===== src/rtl/interval_timer.sv =====
// -----------------------------------------------------------------------------
// interval_timer
//
// Consumer side of the time-parameter lookup interface. On a start request
// from the traffic-light sequencer it fetches the requested interval length
// from the time-parameter block, counts it down in seconds on the 1 Hz
// enable, and pulses expired when the interval runs out. The combined
// base+ext interval (code 2'b11) is built here by fetching base, then ext,
// and adding them.
//
// Ports:
//   clk            in   system clock, rising edge
//   reset          in   asynchronous active-low reset
//   start_timer    in   one-cycle start request (restarts if already busy)
//   req_code       in   requested interval: 00 base, 10 yel, 01 ext, 11 base+ext
//   one_hz_enable  in   single-cycle tick, once per second
//   value          in   registered value returned by the time-parameter block
//   interval_code  out  code presented to the time-parameter block
//   busy           out  high from start acceptance until the expired pulse
//   remaining      out  seconds left, for the display
//   expired        out  one-cycle pulse at the end of an interval
//
// CNT_W must be at least VAL_W+1 so that the sum of two maximum values fits.
// -----------------------------------------------------------------------------
module interval_timer #(
  parameter int VAL_W = 4,
  parameter int CNT_W = 5
) (
  input  logic             clk,
  input  logic             reset,
  input  logic             start_timer,
  input  logic [1:0]       req_code,
  input  logic             one_hz_enable,
  input  logic [VAL_W-1:0] value,
  output logic [1:0]       interval_code,
  output logic             busy,
  output logic [CNT_W-1:0] remaining,
  output logic             expired
);

  typedef enum logic [2:0] {
    S_IDLE    = 3'd0,
    S_FETCH_A = 3'd1,
    S_WAIT_A  = 3'd2,
    S_FETCH_B = 3'd3,
    S_WAIT_B  = 3'd4,
    S_CHECK   = 3'd5,
    S_COUNT   = 3'd6
  } state_t;

  localparam logic [1:0]       CODE_BASE = 2'b00;
  localparam logic [1:0]       CODE_EXT  = 2'b01;
  localparam logic [1:0]       CODE_SUM  = 2'b11;
  localparam logic [CNT_W-1:0] CNT_ZERO  = {CNT_W{1'b0}};
  localparam logic [CNT_W-1:0] CNT_ONE   = {{(CNT_W-1){1'b0}}, 1'b1};

  state_t           state_r;
  state_t           state_nxt_s;
  logic [1:0]       code_r;
  logic [1:0]       code_nxt_s;
  logic [CNT_W-1:0] sum_r;
  logic [CNT_W-1:0] sum_nxt_s;
  logic [1:0]       ic_nxt_s;
  logic             busy_nxt_s;
  logic [CNT_W-1:0] rem_nxt_s;
  logic             exp_nxt_s;
  logic [CNT_W-1:0] value_ext_s;

  assign value_ext_s = {{(CNT_W-VAL_W){1'b0}}, value};

  // Next-state and next-output computation; every output is registered below.
  always_comb begin
    state_nxt_s = state_r;
    code_nxt_s  = code_r;
    sum_nxt_s   = sum_r;
    ic_nxt_s    = interval_code;
    busy_nxt_s  = busy;
    rem_nxt_s   = remaining;
    exp_nxt_s   = 1'b0;

    if (start_timer) begin
      // A start in any state (including the final-tick cycle) restarts the
      // fetch; the aborted interval never produces an expired pulse.
      code_nxt_s  = req_code;
      busy_nxt_s  = 1'b1;
      ic_nxt_s    = (req_code == CODE_SUM) ? CODE_BASE : req_code;
      state_nxt_s = S_FETCH_A;
    end else begin
      case (state_r)
        S_IDLE: begin
          state_nxt_s = S_IDLE;
        end
        S_FETCH_A: begin
          state_nxt_s = S_WAIT_A;
        end
        S_WAIT_A: begin
          sum_nxt_s = value_ext_s;
          if (code_r == CODE_SUM) begin
            ic_nxt_s    = CODE_EXT;
            state_nxt_s = S_FETCH_B;
          end else begin
            rem_nxt_s   = value_ext_s;
            state_nxt_s = S_CHECK;
          end
        end
        S_FETCH_B: begin
          state_nxt_s = S_WAIT_B;
        end
        S_WAIT_B: begin
          rem_nxt_s   = sum_r + value_ext_s;
          state_nxt_s = S_CHECK;
        end
        S_CHECK: begin
          if (remaining == CNT_ZERO) begin
            // Zero-length interval expires without waiting for a tick.
            exp_nxt_s   = 1'b1;
            busy_nxt_s  = 1'b0;
            state_nxt_s = S_IDLE;
          end else begin
            state_nxt_s = S_COUNT;
          end
        end
        S_COUNT: begin
          if (one_hz_enable) begin
            if (remaining <= CNT_ONE) begin
              // Last second: clamp at zero rather than wrapping.
              rem_nxt_s   = CNT_ZERO;
              exp_nxt_s   = 1'b1;
              busy_nxt_s  = 1'b0;
              state_nxt_s = S_IDLE;
            end else begin
              rem_nxt_s = remaining - CNT_ONE;
            end
          end else begin
            state_nxt_s = S_COUNT;
          end
        end
        default: begin
          busy_nxt_s  = 1'b0;
          state_nxt_s = S_IDLE;
        end
      endcase
    end
  end

  // State, latched code, sum and registered outputs.
  always_ff @(posedge clk or negedge reset) begin
    if (!reset) begin
      state_r       <= S_IDLE;
      code_r        <= 2'b00;
      sum_r         <= CNT_ZERO;
      interval_code <= 2'b00;
      busy          <= 1'b0;
      remaining     <= CNT_ZERO;
      expired       <= 1'b0;
    end else begin
      state_r       <= state_nxt_s;
      code_r        <= code_nxt_s;
      sum_r         <= sum_nxt_s;
      interval_code <= ic_nxt_s;
      busy          <= busy_nxt_s;
      remaining     <= rem_nxt_s;
      expired       <= exp_nxt_s;
    end
  end

  interval_timer_checker #(
    .CNT_W(CNT_W)
  ) u_checker (
    .clk       (clk),
    .reset     (reset),
    .in_count  (state_r == S_COUNT),
    .busy      (busy),
    .expired   (expired),
    .remaining (remaining)
  );

endmodule

// -----------------------------------------------------------------------------
// interval_timer_checker
//
// Invariants of interval_timer: the expired pulse is never seen together with
// busy, and the counting state never holds a zero count.
//
// Ports:
//   clk, reset  clock and active-low reset of the timer
//   in_count    timer is in its counting state
//   busy, expired, remaining  timer outputs
// -----------------------------------------------------------------------------
module interval_timer_checker #(
  parameter int CNT_W = 5
) (
  input logic             clk,
  input logic             reset,
  input logic             in_count,
  input logic             busy,
  input logic             expired,
  input logic [CNT_W-1:0] remaining
);

  a_expired_not_busy : assert property (
    @(posedge clk) disable iff (!reset) expired |-> !busy
  );

  a_count_nonzero : assert property (
    @(posedge clk) disable iff (!reset) in_count |-> (remaining != {CNT_W{1'b0}})
  );

endmodule


===== config.mk =====
export PLATFORM = ihp-sg13g2
export DESIGN_NAME = interval_timer
export DESIGN_NICKNAME = d
export VERILOG_FILES = /design/src/rtl/interval_timer.sv
export SDC_FILE = /design/constraint.sdc
export NUM_CORES = 1
export LEC_CHECK = 0
export BUFFER_PORTS_ARGS = -buffer_cell sg13g2_buf_1
export CELL_PAD_IN_SITES_DETAIL_PLACEMENT = 1
export CELL_PAD_IN_SITES_GLOBAL_PLACEMENT = 1
export CORE_MARGIN = 20
export CORE_UTILIZATION = 40
export DETAILED_ROUTE_END_ITERATION = 10
export HOLD_SLACK_MARGIN = 0.06
export PLACE_DENSITY_LB_ADDON = 0.25
export SYNTH_ARGS = -nofsm -noshare
export SYNTH_HDL_FRONTEND = slang
export SYNTH_SLANG_ARGS = --single-unit

===== constraint.sdc =====
create_clock -name clk -period 1 [get_ports clk]
set_clock_uncertainty 0.05 [all_clocks]
set_input_delay 0.1 -clock clk [delete_from_list [all_inputs] [get_ports clk]]
set_output_delay 0.1 -clock clk [all_outputs]
set_load 0.02 [all_outputs]

# Word level (Yosys, flattened, before mapping)
# Cells that the tools add are included.
dict set report word_totals {
  ff_bits 18
  in_bits 10
  word_cells 60
}
dict set report op_classes {
  addsub 2
  muxes 24
  reduce_logical 10
  n_eq_ne 15
  bitwise_logic 1
  magnitude_cmp 1
}
# cell n
set ops {}
lappend ops {{3-bit case mux with 6 select lines} 1}
lappend ops {{3-bit 2-to-1 mux} 5}
lappend ops {{5-bit 2-to-1 mux} 3}
lappend ops {{5-bit case mux with 3 select lines} 1}
lappend ops {{3-bit equality test, second input constant} 3}
lappend ops {{3-bit != test, second input constant} 3}
lappend ops {{1-bit 2-to-1 mux} 8}
lappend ops {{2-bit 2-to-1 mux} 4}
lappend ops {{4-bit AND reduction} 2}
lappend ops {{3-bit by 2-bit equality test with 1-bit output, second input constant} 2}
lappend ops {{4-bit by 4-bit adder with 5-bit output} 1}
lappend ops {{5-bit by 1-bit less-or-equal comparator with 1-bit output, second input constant} 1}
lappend ops {{5-bit logical NOT} 1}
lappend ops {{5-bit OR reduction} 1}
lappend ops {{5-bit by 1-bit subtractor with 5-bit output, second input constant} 1}
lappend ops {{2-bit equality test, second input constant} 2}
lappend ops {{2-bit != test, second input constant} 2}
lappend ops {{4-bit != test, second input constant} 1}
lappend ops {{2-bit AND reduction} 2}
lappend ops {{2-bit nonzero test} 2}
lappend ops {{3-bit by 1-bit equality test with 1-bit output, second input constant} 1}
lappend ops {{3-bit logical NOT} 1}
lappend ops {{1-bit case mux with 3 select lines} 1}
lappend ops {{3-bit nonzero test} 1}
lappend ops {{3 further kinds} 3}

# Longest topological paths before layout
# Gate-level depths: netlist (run 1).
dict set report depth {
  ltp_word 5
  mapped_depth 6
  ltp_nobuf 5
}

# Worst setup path after synthesis (run 1)
# No wires, ideal clock.
dict set report synth_path {
  path_kind {flip-flop to flip-flop}
  startpoint {register remaining[1]}
  endpoint {register busy}
  setup_ns 0.119
  setup_slack_ns -0.065
  path_buffers 0
  stages_incl_launch_ff 6
  arrival_time_ns 0.896
  path_cell_list {dfrbpq_1 > or4_1 > o21ai_1 > nand2_2 > a21o_1 > a21o_1}
}
dict set report synth_between {
  elab_chain_cells 3
}
# item line_no
set synth_lines {}
lappend synth_lines {{from (decl)} 37} ;# output logic [CNT_W-1:0] remaining,
lappend synth_lines {{from (signal assigned)} 162} ;# remaining <= rem_nxt_s;
lappend synth_lines {{5-bit by 1-bit less-or-equal comparator with 1-bit output / 5-bit logical NOT (equally long branches)} {125, 114}}
lappend synth_lines {{3-bit != test (no line)} --}
lappend synth_lines {{4-bit AND reduction (no line) *} --}
lappend synth_lines {{to (signal assigned)} 161} ;# busy <= busy_nxt_s;
lappend synth_lines {{to (decl)} 36} ;# output logic busy,
# Mark *: on every way between the ends. The rest lies on a longest branch, timed or not.
# A chain may end at the register's enable or synchronous reset.

# Worst setup path after layout (run 1)
dict set report layout_path {
  startpoint {register state_r[1]}
  endpoint {register remaining[2]}
}
dict set report layout_between {
  elab_chain_cells 3
}
# item line_no
set layout_lines {}
lappend layout_lines {{from (decl)} 57} ;# state_t state_r;
lappend layout_lines {{from (signal assigned)} 157} ;# state_r <= state_nxt_s;
lappend layout_lines {{3-bit by 2-bit equality test with 1-bit output / 3-bit equality test (equally long branches)} 89} ;# case (state_r)
lappend layout_lines {{2-bit != test (no line) / 3-bit nonzero test (equally long branches)} --}
lappend layout_lines {{4-bit AND reduction (no line)} --}
# Several ways; a longest one is shown, not always the timed one.

==> reports/metrics.yaml, run 1 <==
post-synth-top-area-cell: "dfrbpq_1"
clock_latency_ns: 0.19
synth_area_per_cell_um2: 16.1
place_hpwl_um: 3560
drtIter0Drc: 61
cts_buffer_depth: 2
cp_common_cell: "buf_1"
wire_per_inst_um: 26.6
status: "complete, but fails checks"
ys_types: 28
setup_viol: 7
crit_required_ns: 1.02
gr-usage-all-layers: 0.0560
row_count: 17
total_power_uw: 2790
die_area_um2: 12200
grt_first_pass_wirelength_um: 7440
num_vias: 1159
synth_top_area_share: 0.442
r2r_end: "remaining[2]"
nWellTaps: 0
die_x_um: 111
cp-start-kind: "flip-flop"
synth_nets: 134
grt-ovfl-total: 0
final_net_count: 197
clock_sinks: 18
worstHoldStart: "req_code[0]"
rrSetupSlack_ns: -0.06
min_to: "interval_code[0]"
yosysWarnings: 1
layout-drive-gt1-share: 0.166
synthTopCellsByArea: "dfrbpq_1 (44%), mux2_1 (7.3%), o21ai_1 (5.9%), nand2b_1 (4.6%), nor2_1 (3.6%)"
post-route-period-util: 1.06
arrival_ns: 1.08
clk_pin_slew_worst_paths_ns: 0.04
grt_max_degree: 9
cpLargestDelayFamily: "simple AND/OR/NAND/NOR gates"
placed_area_um2: 2270
cts.htree.levels: 2
die_y_um: 111
p_per_area_nw_per_um2: 1090
area_growth_syn_to_layout_pct: 28.3
path_cells: "nor2b_2 > a22oi_1 > buf_1 > nor3_2 > buf_1 > nand2b_1 > nand3_1"
grt_antenna_before_repair: 0
crit_path_end_kind: "flip-flop"
cp_num_cells: 7
worst_slack_ns: -0.0614
n_antenna_cell: 0
final_common_cell: "buf_1"
hold_viol: 0
slowest_stage: "dfrbpq_2"
rsz0062_at_grt: "true"
synth-seq-cells: 18
drv_slew: 0
hold_class: "in2reg"
grt_pass1_vias: 1150
slew_headroom: 0.913
clock-root-buffer: "buf_4"
final_util: 0.568
start_util: 0.443
syn_inst: 124
ios: 19
slowest_delay_ns: 0.21
cts_buffers: 5
io_buffer_count: 18
crit_fanout: 4
r2r_cells: 7
drv_fanout: 0
layout_common_cells: "buf_1 (54), o21ai_1 (13), dfrbpq_1 (12), inv_1 (9)"
fin_crit_ns: 1.06
gp_congestion: 0.487
firstDrtPassIters: 4
fin_area_um2: 2560
cts_tree: "done"
hold-path-cell-count: 3
r2r-start: "state_r[1]"
total_leakage_power_uw: 0.112
antenna_left: 0
fp.coreArea_um2: 4500
critPathKind: "reg2reg"
violations: "negative setup slack"
crit_buf_inv: 2
ys_seq_area_frac: 0.442
remaining_drc_errors: 0
syn_area_um2: 1990
worst_pin_slew_ns: 0.218
drv_cap: 0
vias_per_cell: 6.20
drt-total-wl_um: 4980
max_freq_mhz: 942
irDropWorstVdd_v: 0.00661
==> worst reg2reg max path, stage by stage (launching register included) <==
cell	delay, ns
dfrbpq_2	0.21
nor2b_2	0.12
a22oi_1	0.10
buf_1	0.10
nor3_2	0.16
buf_1	0.11
nand2b_1	0.06
nand3_1	0.05
==> how the worst max path moves through the flow <==
stage | from | end | slack (ns)
finish | state_r[1] | remaining[2] | -0.06
global route | remaining[1] | remaining[4] | -0.11
CTS | remaining[2] | remaining[3] | -0.03
detailed placement | state_r[1] | remaining[3] | -0.05
global placement | state_r[1] | remaining[4] | -0.004
floorplan | remaining[1] | busy | -0.01
==> stage by stage <==
| step | setup WS (ns) | hold slack, ns | std cells | setup TNS (ns) |
|---|---|---|---|---|
| floorplan | -0.0139 | 0.147 | 124 | -0.0139 |
| global placement | -0.00366 | 0.234 | 162 | -0.00366 |
| detailed placement | -0.0477 | 0.251 | 162 | -0.115 |
| CTS | -0.0303 | 0.0622 | 178 | -0.0557 |
| global route | -0.113 | 0.0716 | 187 | -0.686 |
| finish | -0.0614 | 0.0647 | 187 | -0.258 |
==> cells in the mapped netlist <==
master and count:
buf_1 1, nor4_1 2, a221oi_1 2, nand2_2 1, nor3_1 3, a21o_1 4, or3_1 1, xor2_1 3
nor4_2 1, nand3_1 5, a21oi_1 4, and2_1 2, nand2_1 5, nand2b_1 10, nor3_2 2, nor2b_1 5
xnor2_1 3, nand3b_1 2, inv_1 7, nor2_1 10, a22oi_1 6, or4_1 1, buf_2 1, mux2_1 8
dfrbpq_1 18, buf_4 2, nand4_1 2, o21ai_1 13
==> state kept, by name, summed over array words and instances, names as in the netlist <==
| name | cells |
|---|---|
| remaining | 5 |
| expired | 1 |
| busy | 1 |
| sum_r | 4 |
| code_r | 2 |
| state_r | 3 |
| interval_code | 2 |
==> power by group <==
| group | total, µW | switching, µW | internal, µW |
|---|---|---|---|
| sequential | 1390 | 128 | 1260 |
| combinational | 1030 | 572 | 462 |
| clock | 369 | 179 | 190 |
==> cell families after synthesis <==
kind of cell | synth area share
simple gates | 0.249
compound gates | 0.150
mux | 0.0728
xor+xnor | 0.0437
buf+inv | 0.0419
flops | 0.442
==> what timing repair did <==
item                                    CTS  global route
hold endpoints to repair                  0             0
pin swaps                                14            10
hold buffers                              0             0
gates resized for setup                   8             8
endpoints found under the setup margin    9            13
setup buffers                             9             9
==> area by class of cell <==
type | instances | area (µm²)
inverter | 7 | 38.1
clock inverter | 2 | 10.9
multi-input combinational | 95 | 1080
fill | 322 | 1950
clock buffer | 5 | 72.6
timing repair buffer | 60 | 461
sequential | 18 | 893
==> per-layer routing <==
| metal | up-vias | GRT usage | wire length, µm |
|---|---|---|---|
| Metal1 | 584 | - | - |
| Metal2 | 538 | 0.158 | 2870 |
| Metal3 | 37 | 0.0771 | 1920 |
| Metal4 | 0 | 0 | 189 |
| Metal5 | - | 0 | 0 |
Note: power is estimated with default switching activity, not from simulation.
==> run 2, diff against run 1 <==
SKIP_CTS_REPAIR_TIMING = 1   (was unset)
==> run 2 against run 1 <==
  * The flow still finishes with violations (negative setup slack)
  * Via count down 6.6%
  * Clock power down 2%
  * Sequential cell count stayed put
  * Setup slack better by 0.0057 ns
  * Maximum frequency increased by 0.54%
  * First-iteration DRC count down 4.9%
  * Core utilization shrank 1.4 points
==> reports/metrics.yaml, run 2 (synthesis results as in run 1) <==
status: "complete, but fails checks"
violations: "negative setup slack"
placed_area_um2: 2270  # unchanged
path_cells: "nand2b_2 > nor3_2 > buf_1 > buf_1 > nand3_1 > nand3_1"
critPathKind: "reg2reg"
gp_congestion: 0.487  # unchanged
tns_ns: -0.152  # +0.106 ns
place_hpwl_um: 3560  # unchanged
top_regs: "remaining: 5 flops, sum_r: 4 flops, state_r: 3 flops"
crit_path_end_kind: "flip-flop"
cts_tree: "done"
max_freq_mhz: 947  # +0.54%
place_ws_ns: -0.0477  # unchanged
slowest_delay_ns: 0.22  # about the same
largest_register_ffs: 5  # unchanged
regArea_um2: 894  # +0.20%
num_vias: 1083  # -6.6%
placed_cells: 162  # unchanged
rsz0062_at_grt: "true"
remaining_drc_errors: 0  # unchanged
io_buffer_count: 18  # unchanged
final_net_count: 190  # -3.6%
row_count: 17  # unchanged
clock-root-buffer: "buf_4"
clock_latency_ns: 0.19  # about the same
layout-drive-gt1-share: 0.167  # +0.000891
cts_buffer_depth: 2  # unchanged
drt-total-wl_um: 4760  # -4.6%
cpLargestDelayFamily: "simple AND/OR/NAND/NOR gates"
p_per_area_nw_per_um2: 1090  # about the same
cp-start-kind: "flip-flop"
grt_pass1_vias: 1095  # -4.8%
clock_sinks: 18  # unchanged
worst_pin_slew_ns: 0.215  # -0.00301 ns
die_x_um: 111  # unchanged
drv_cap: 0  # unchanged
grt_max_degree: 9  # unchanged
irDropWorstVdd_v: 0.00844  # +28%
vias_per_cell: 6.02  # -2.9%
n_antenna_cell: 0  # unchanged
clk_pin_slew_worst_paths_ns: 0.04  # about the same
setup_viol: 6  # -1
nWellTaps: 0  # unchanged
antenna_left: 0  # unchanged
ios: 19  # unchanged
start_util: 0.443  # unchanged
wire_per_inst_um: 26.4  # -0.84%
rrSetupSlack_ns: -0.06  # about the same
fin_area_um2: 2490  # -2.5%
fin_crit_ns: 1.06  # -0.00569 ns
grt_first_pass_wirelength_um: 7020  # -5.6%
layout_common_cells: "buf_1 (47), o21ai_1 (13), dfrbpq_1 (11), inv_1 (9)"
total_leakage_power_uw: 0.117  # +4.1%
cts_buffers: 5  # unchanged
hold_class: "in2reg"
crit_buf_inv: 2  # unchanged
firstDrtPassIters: 4  # unchanged
gr-usage-all-layers: 0.0524  # -0.00362
drv_slew: 0  # unchanged
largest-register: "remaining"
crit_required_ns: 1.02  # about the same
fp.coreArea_um2: 4500  # unchanged
grt-ovfl-total: 0  # unchanged
drtIter0Drc: 58  # -4.9%
post-route-period-util: 1.06  # -0.00569
crit_fanout: 8  # +4
die_y_um: 111  # unchanged
drv_fanout: 0  # unchanged
multi_input_area_um2: 1070  # -1.3%
total_power_uw: 2720  # -2.5%
fillers: 327  # +1.6%
arrival_ns: 1.07  # about the same
cts.htree.levels: 2  # unchanged
die_area_um2: 12200  # unchanged
final_common_cell: "buf_1"
grt_antenna_before_repair: 0  # unchanged
slew_headroom: 0.914  # +0.00120
area_growth_syn_to_layout_pct: 25.1
slowest_stage: "dfrbpq_2"
worst_slack_ns: -0.0557  # +0.00569 ns
hold_viol: 0  # unchanged
layout.cells.non_filler: 180  # -3.7%
run 2: cell count changes in the layout (fill, tap and decap cells not counted):
cell	change
buf_1	-7
dfrbpq_1	-1
dfrbpq_2	+1
nor2b_1	+1
nor2b_2	-1
nor4_1	+1
nor4_2	-1
run 2: tightest hold or removal path: stages:
cell and delay [ns]:
buf_1 0.07, nand2b_1 0.05, a22oi_1 0.05
run 2: routing by layer:
layer	vias up	routed length [µm]	global-route usage
Metal5	-	0	0
Metal4	0	92	0
Metal3	14	1840	0.0741
Metal2	501	2820	0.145
Metal1	568	-	-
run 2: area by class of cell:
| class | instances | share of cell area |
|---|---|---|
| Inverter | 7 | 0.0153 |
| Multi-Input combinational cell | 95 | 0.428 |
| Sequential cell | 18 | 0.359 |
| Clock buffer | 5 | 0.0291 |
| Timing Repair Buffer | 53 | 0.164 |
| Clock inverter | 2 | 0.00436 |
run 2: final timing paths:
check | start | endpoint | cells past startpoint
min in group asynchronous | reset | state_r[2] | 1
max in group asynchronous | reset | interval_code[1] | 2
min reg2reg | interval_code[0] | interval_code[0] | 2
min | req_code[0] | interval_code[0] | 3
max reg2reg | state_r[0] | remaining[4] | 6
max | state_r[0] | remaining[4] | 6
run 2: power by group:
group	total, µW	internal [µW]	switching (µW)
sequential	1410	1270	141
clock	360	190	171
combinational	957	432	525
run 2: metrics by stage:
| stage | util | hold WS [ns] |
|---|---|---|
| finish | 0.554 | 0.0664 |
| global route | 0.554 | 0.0747 |
| floorplan | - | 0.147 |
| global placement | 0.504 | 0.234 |
| CTS | 0.523 | 0.0622 |
| detailed placement | 0.504 | 0.251 |
==> run 3, diff against run 2 <==
CORE_UTILIZATION = 45   (was 40)
CTS_CLUSTER_DIAMETER = 120   (was unset)
clock period = 1.3 ns   (was 1 ns; I/O delays follow)
==> run 3 against run 2 <==
  * The flow now finishes without violations
  * Via count is 9.5% lower
  * Sequential power down 23%
  * Largest power group unchanged
  * Sequential share of layout area is 4.3 points higher
  * Final cell count decreased by 15%
  * Worst hold slack better by 0.017 ns
  * Combinational power down 43%
  * Count of clock-buffer cells in the layout is the same
  * Setup slack gained 0.23 ns
  * Non-clock buffer count fell by 27
  * Register-to-register slack improved by 0.23 ns
  * Global-route usage is essentially flat
  * Core utilization fell by 0.60 points
==> reports/metrics.yaml, run 3 (synthesis results as in run 1) <==
status: "completed"
vias_per_cell: 6.41  # +6.5%
total_leakage_power_uw: 0.104  # -11%
clock_sinks: 18  # unchanged
final_common_cell: "buf_1"
hold_class: "in2reg"
path_cells: "buf_1 > nor2_1 > nand3b_1 > mux2_1"
grt_first_pass_wirelength_um: 6370  # -9.2%
cts_buffers: 5  # unchanged
post-route-period-util: 0.865  # -0.191
area_growth_syn_to_layout_pct: 10.1
layout_common_cells: "buf_1 (25), dfrbpq_1 (18), o21ai_1 (13), nor2_1 (10), nand2b_1 (10)"
drv_slew: 0  # unchanged
die_area_um2: 11400  # -7.2%
p_per_area_nw_per_um2: 840  # -23%
io_buffer_count: 18  # unchanged
fp.coreArea_um2: 4010  # -11%
cts_buffer_depth: 2  # unchanged
crit_path_end_kind: "flip-flop"
slew_headroom: 0.887  # -0.0273
arrival_ns: 1.14  # +0.07 ns
gr-usage-all-layers: 0.0529  # +0.000493
layout-drive-gt1-share: 0.0654  # -0.101
irDropWorstVdd_v: 0.00483  # -43%
drv_fanout: 0  # unchanged
hold_viol: 0  # unchanged
hold-path-cell-count: 3  # unchanged
largest-register: "remaining"
slowest_delay_ns: 0.28  # +0.06 ns
wire_per_inst_um: 25.7  # -2.6%
rrSetupSlack_ns: 0.18  # +0.23 ns
fillers: 295  # -9.8%
worst_slack_ns: 0.176  # +0.232 ns
top_regs: "remaining: 5 flops, sum_r: 4 flops, state_r: 3 flops"
die_x_um: 107  # -3.7%
max_freq_mhz: 890  # -6.1%
ios: 19  # unchanged
die_y_um: 107  # -3.7%
r2r-start: "state_r[0]"
clock-root-buffer: "buf_2"
worst_pin_slew_ns: 0.283  # +0.0684 ns
worstHoldStart: "req_code[0]"
setup_viol: 0  # -6
cp-start-kind: "flip-flop"
clock_latency_ns: 0.20  # about the same
grt_antenna_before_repair: 0  # unchanged
grt_pass1_vias: 1047  # -4.4%
n_antenna_cell: 0  # unchanged
place_ws_ns: 0.184  # +0.232 ns
place_hpwl_um: 3130  # -12%
drt-total-wl_um: 3940  # -17%
gp_congestion: 0.508  # +4.3%
final_net_count: 163  # -14%
num_vias: 980  # -9.5%
cts.htree.levels: 2  # unchanged
drv_cap: 0  # unchanged
crit_required_ns: 1.32  # +0.30 ns
row_count: 16  # -1
crit_fanout: 7  # -1
critPathKind: "reg2reg"
slowest_stage: "nand3b_1"
clk_pin_slew_worst_paths_ns: 0.07  # +0.03 ns
drtIter0Drc: 45  # -22%
antenna_left: 0  # unchanged
rsz0062_at_grt: "false"
grt_max_degree: 9  # unchanged
crit_start: "state_r[0]"
r2r_cells: 4  # -2
nWellTaps: 0  # unchanged
largest_register_ffs: 5  # unchanged
cts_tree: "done"
start_util: 0.498  # +0.0549
fin_crit_ns: 1.12  # +0.0683 ns
tns_ns: 0  # +0.152 ns
firstDrtPassIters: 4  # unchanged
remaining_drc_errors: 0  # unchanged
grt-ovfl-total: 0  # unchanged
==> run 3: cell type report <==
cell class	instances	area [µm²]	share of cell area
Clock buffer	5	45.4	0.0207
Timing Repair Buffer	26	191	0.0868
Sequential cell	18	882	0.402
Multi-Input combinational cell	95	1030	0.469
Inverter	7	38.1	0.0174
Clock inverter	2	10.9	0.00496
==> run 3: critical path: cells and delay by family (launching register included) <==
family | cells | cell delay, ns
and+or+nand+nor | 2 | 0.39
buffers and inverters | 1 | 0.11
muxes | 1 | 0.20
DFF | 1 | 0.24
==> run 3: per-layer routing <==
metal   routed length, µm  vias to the layer above  track usage  part of all wire
Metal1                  -                      512            -                 -
Metal2               2130                      462        0.130              0.54
Metal3               1790                        6       0.0865              0.46
Metal4                 18                        0            0            0.0046
Metal5                  0                        -            0                 0
==> run 3: where the power goes <==
group | switching, µW | total (µW) | internal [µW]
sequential | 134 | 1090 | 955
clock | 129 | 211 | 81.2
combinational | 300 | 545 | 245
total | 563 | 1840 | 1280
==> run 3: final timing paths <==
check | end
min reg2reg | interval_code[0]
min | interval_code[0]
max reg2reg | sum_r[0]
min in group asynchronous | code_r[0]
max in group asynchronous | interval_code[1]
max | sum_r[0]
==> run 3: metrics by stage <==
step | area (µm²) | instances | hold slack, ns | util | power (µW)
floorplan | 1990 | 124 | 0.177 | - | 1480
finish | 2200 | 153 | 0.0834 | 0.548 | 1840
global route | 2200 | 153 | 0.0703 | 0.548 | 1960
detailed placement | 2140 | 146 | 0.254 | 0.534 | 1650
CTS | 2200 | 153 | 0.0767 | 0.548 | 1860
global placement | 2140 | 146 | 0.234 | 0.534 | 1620
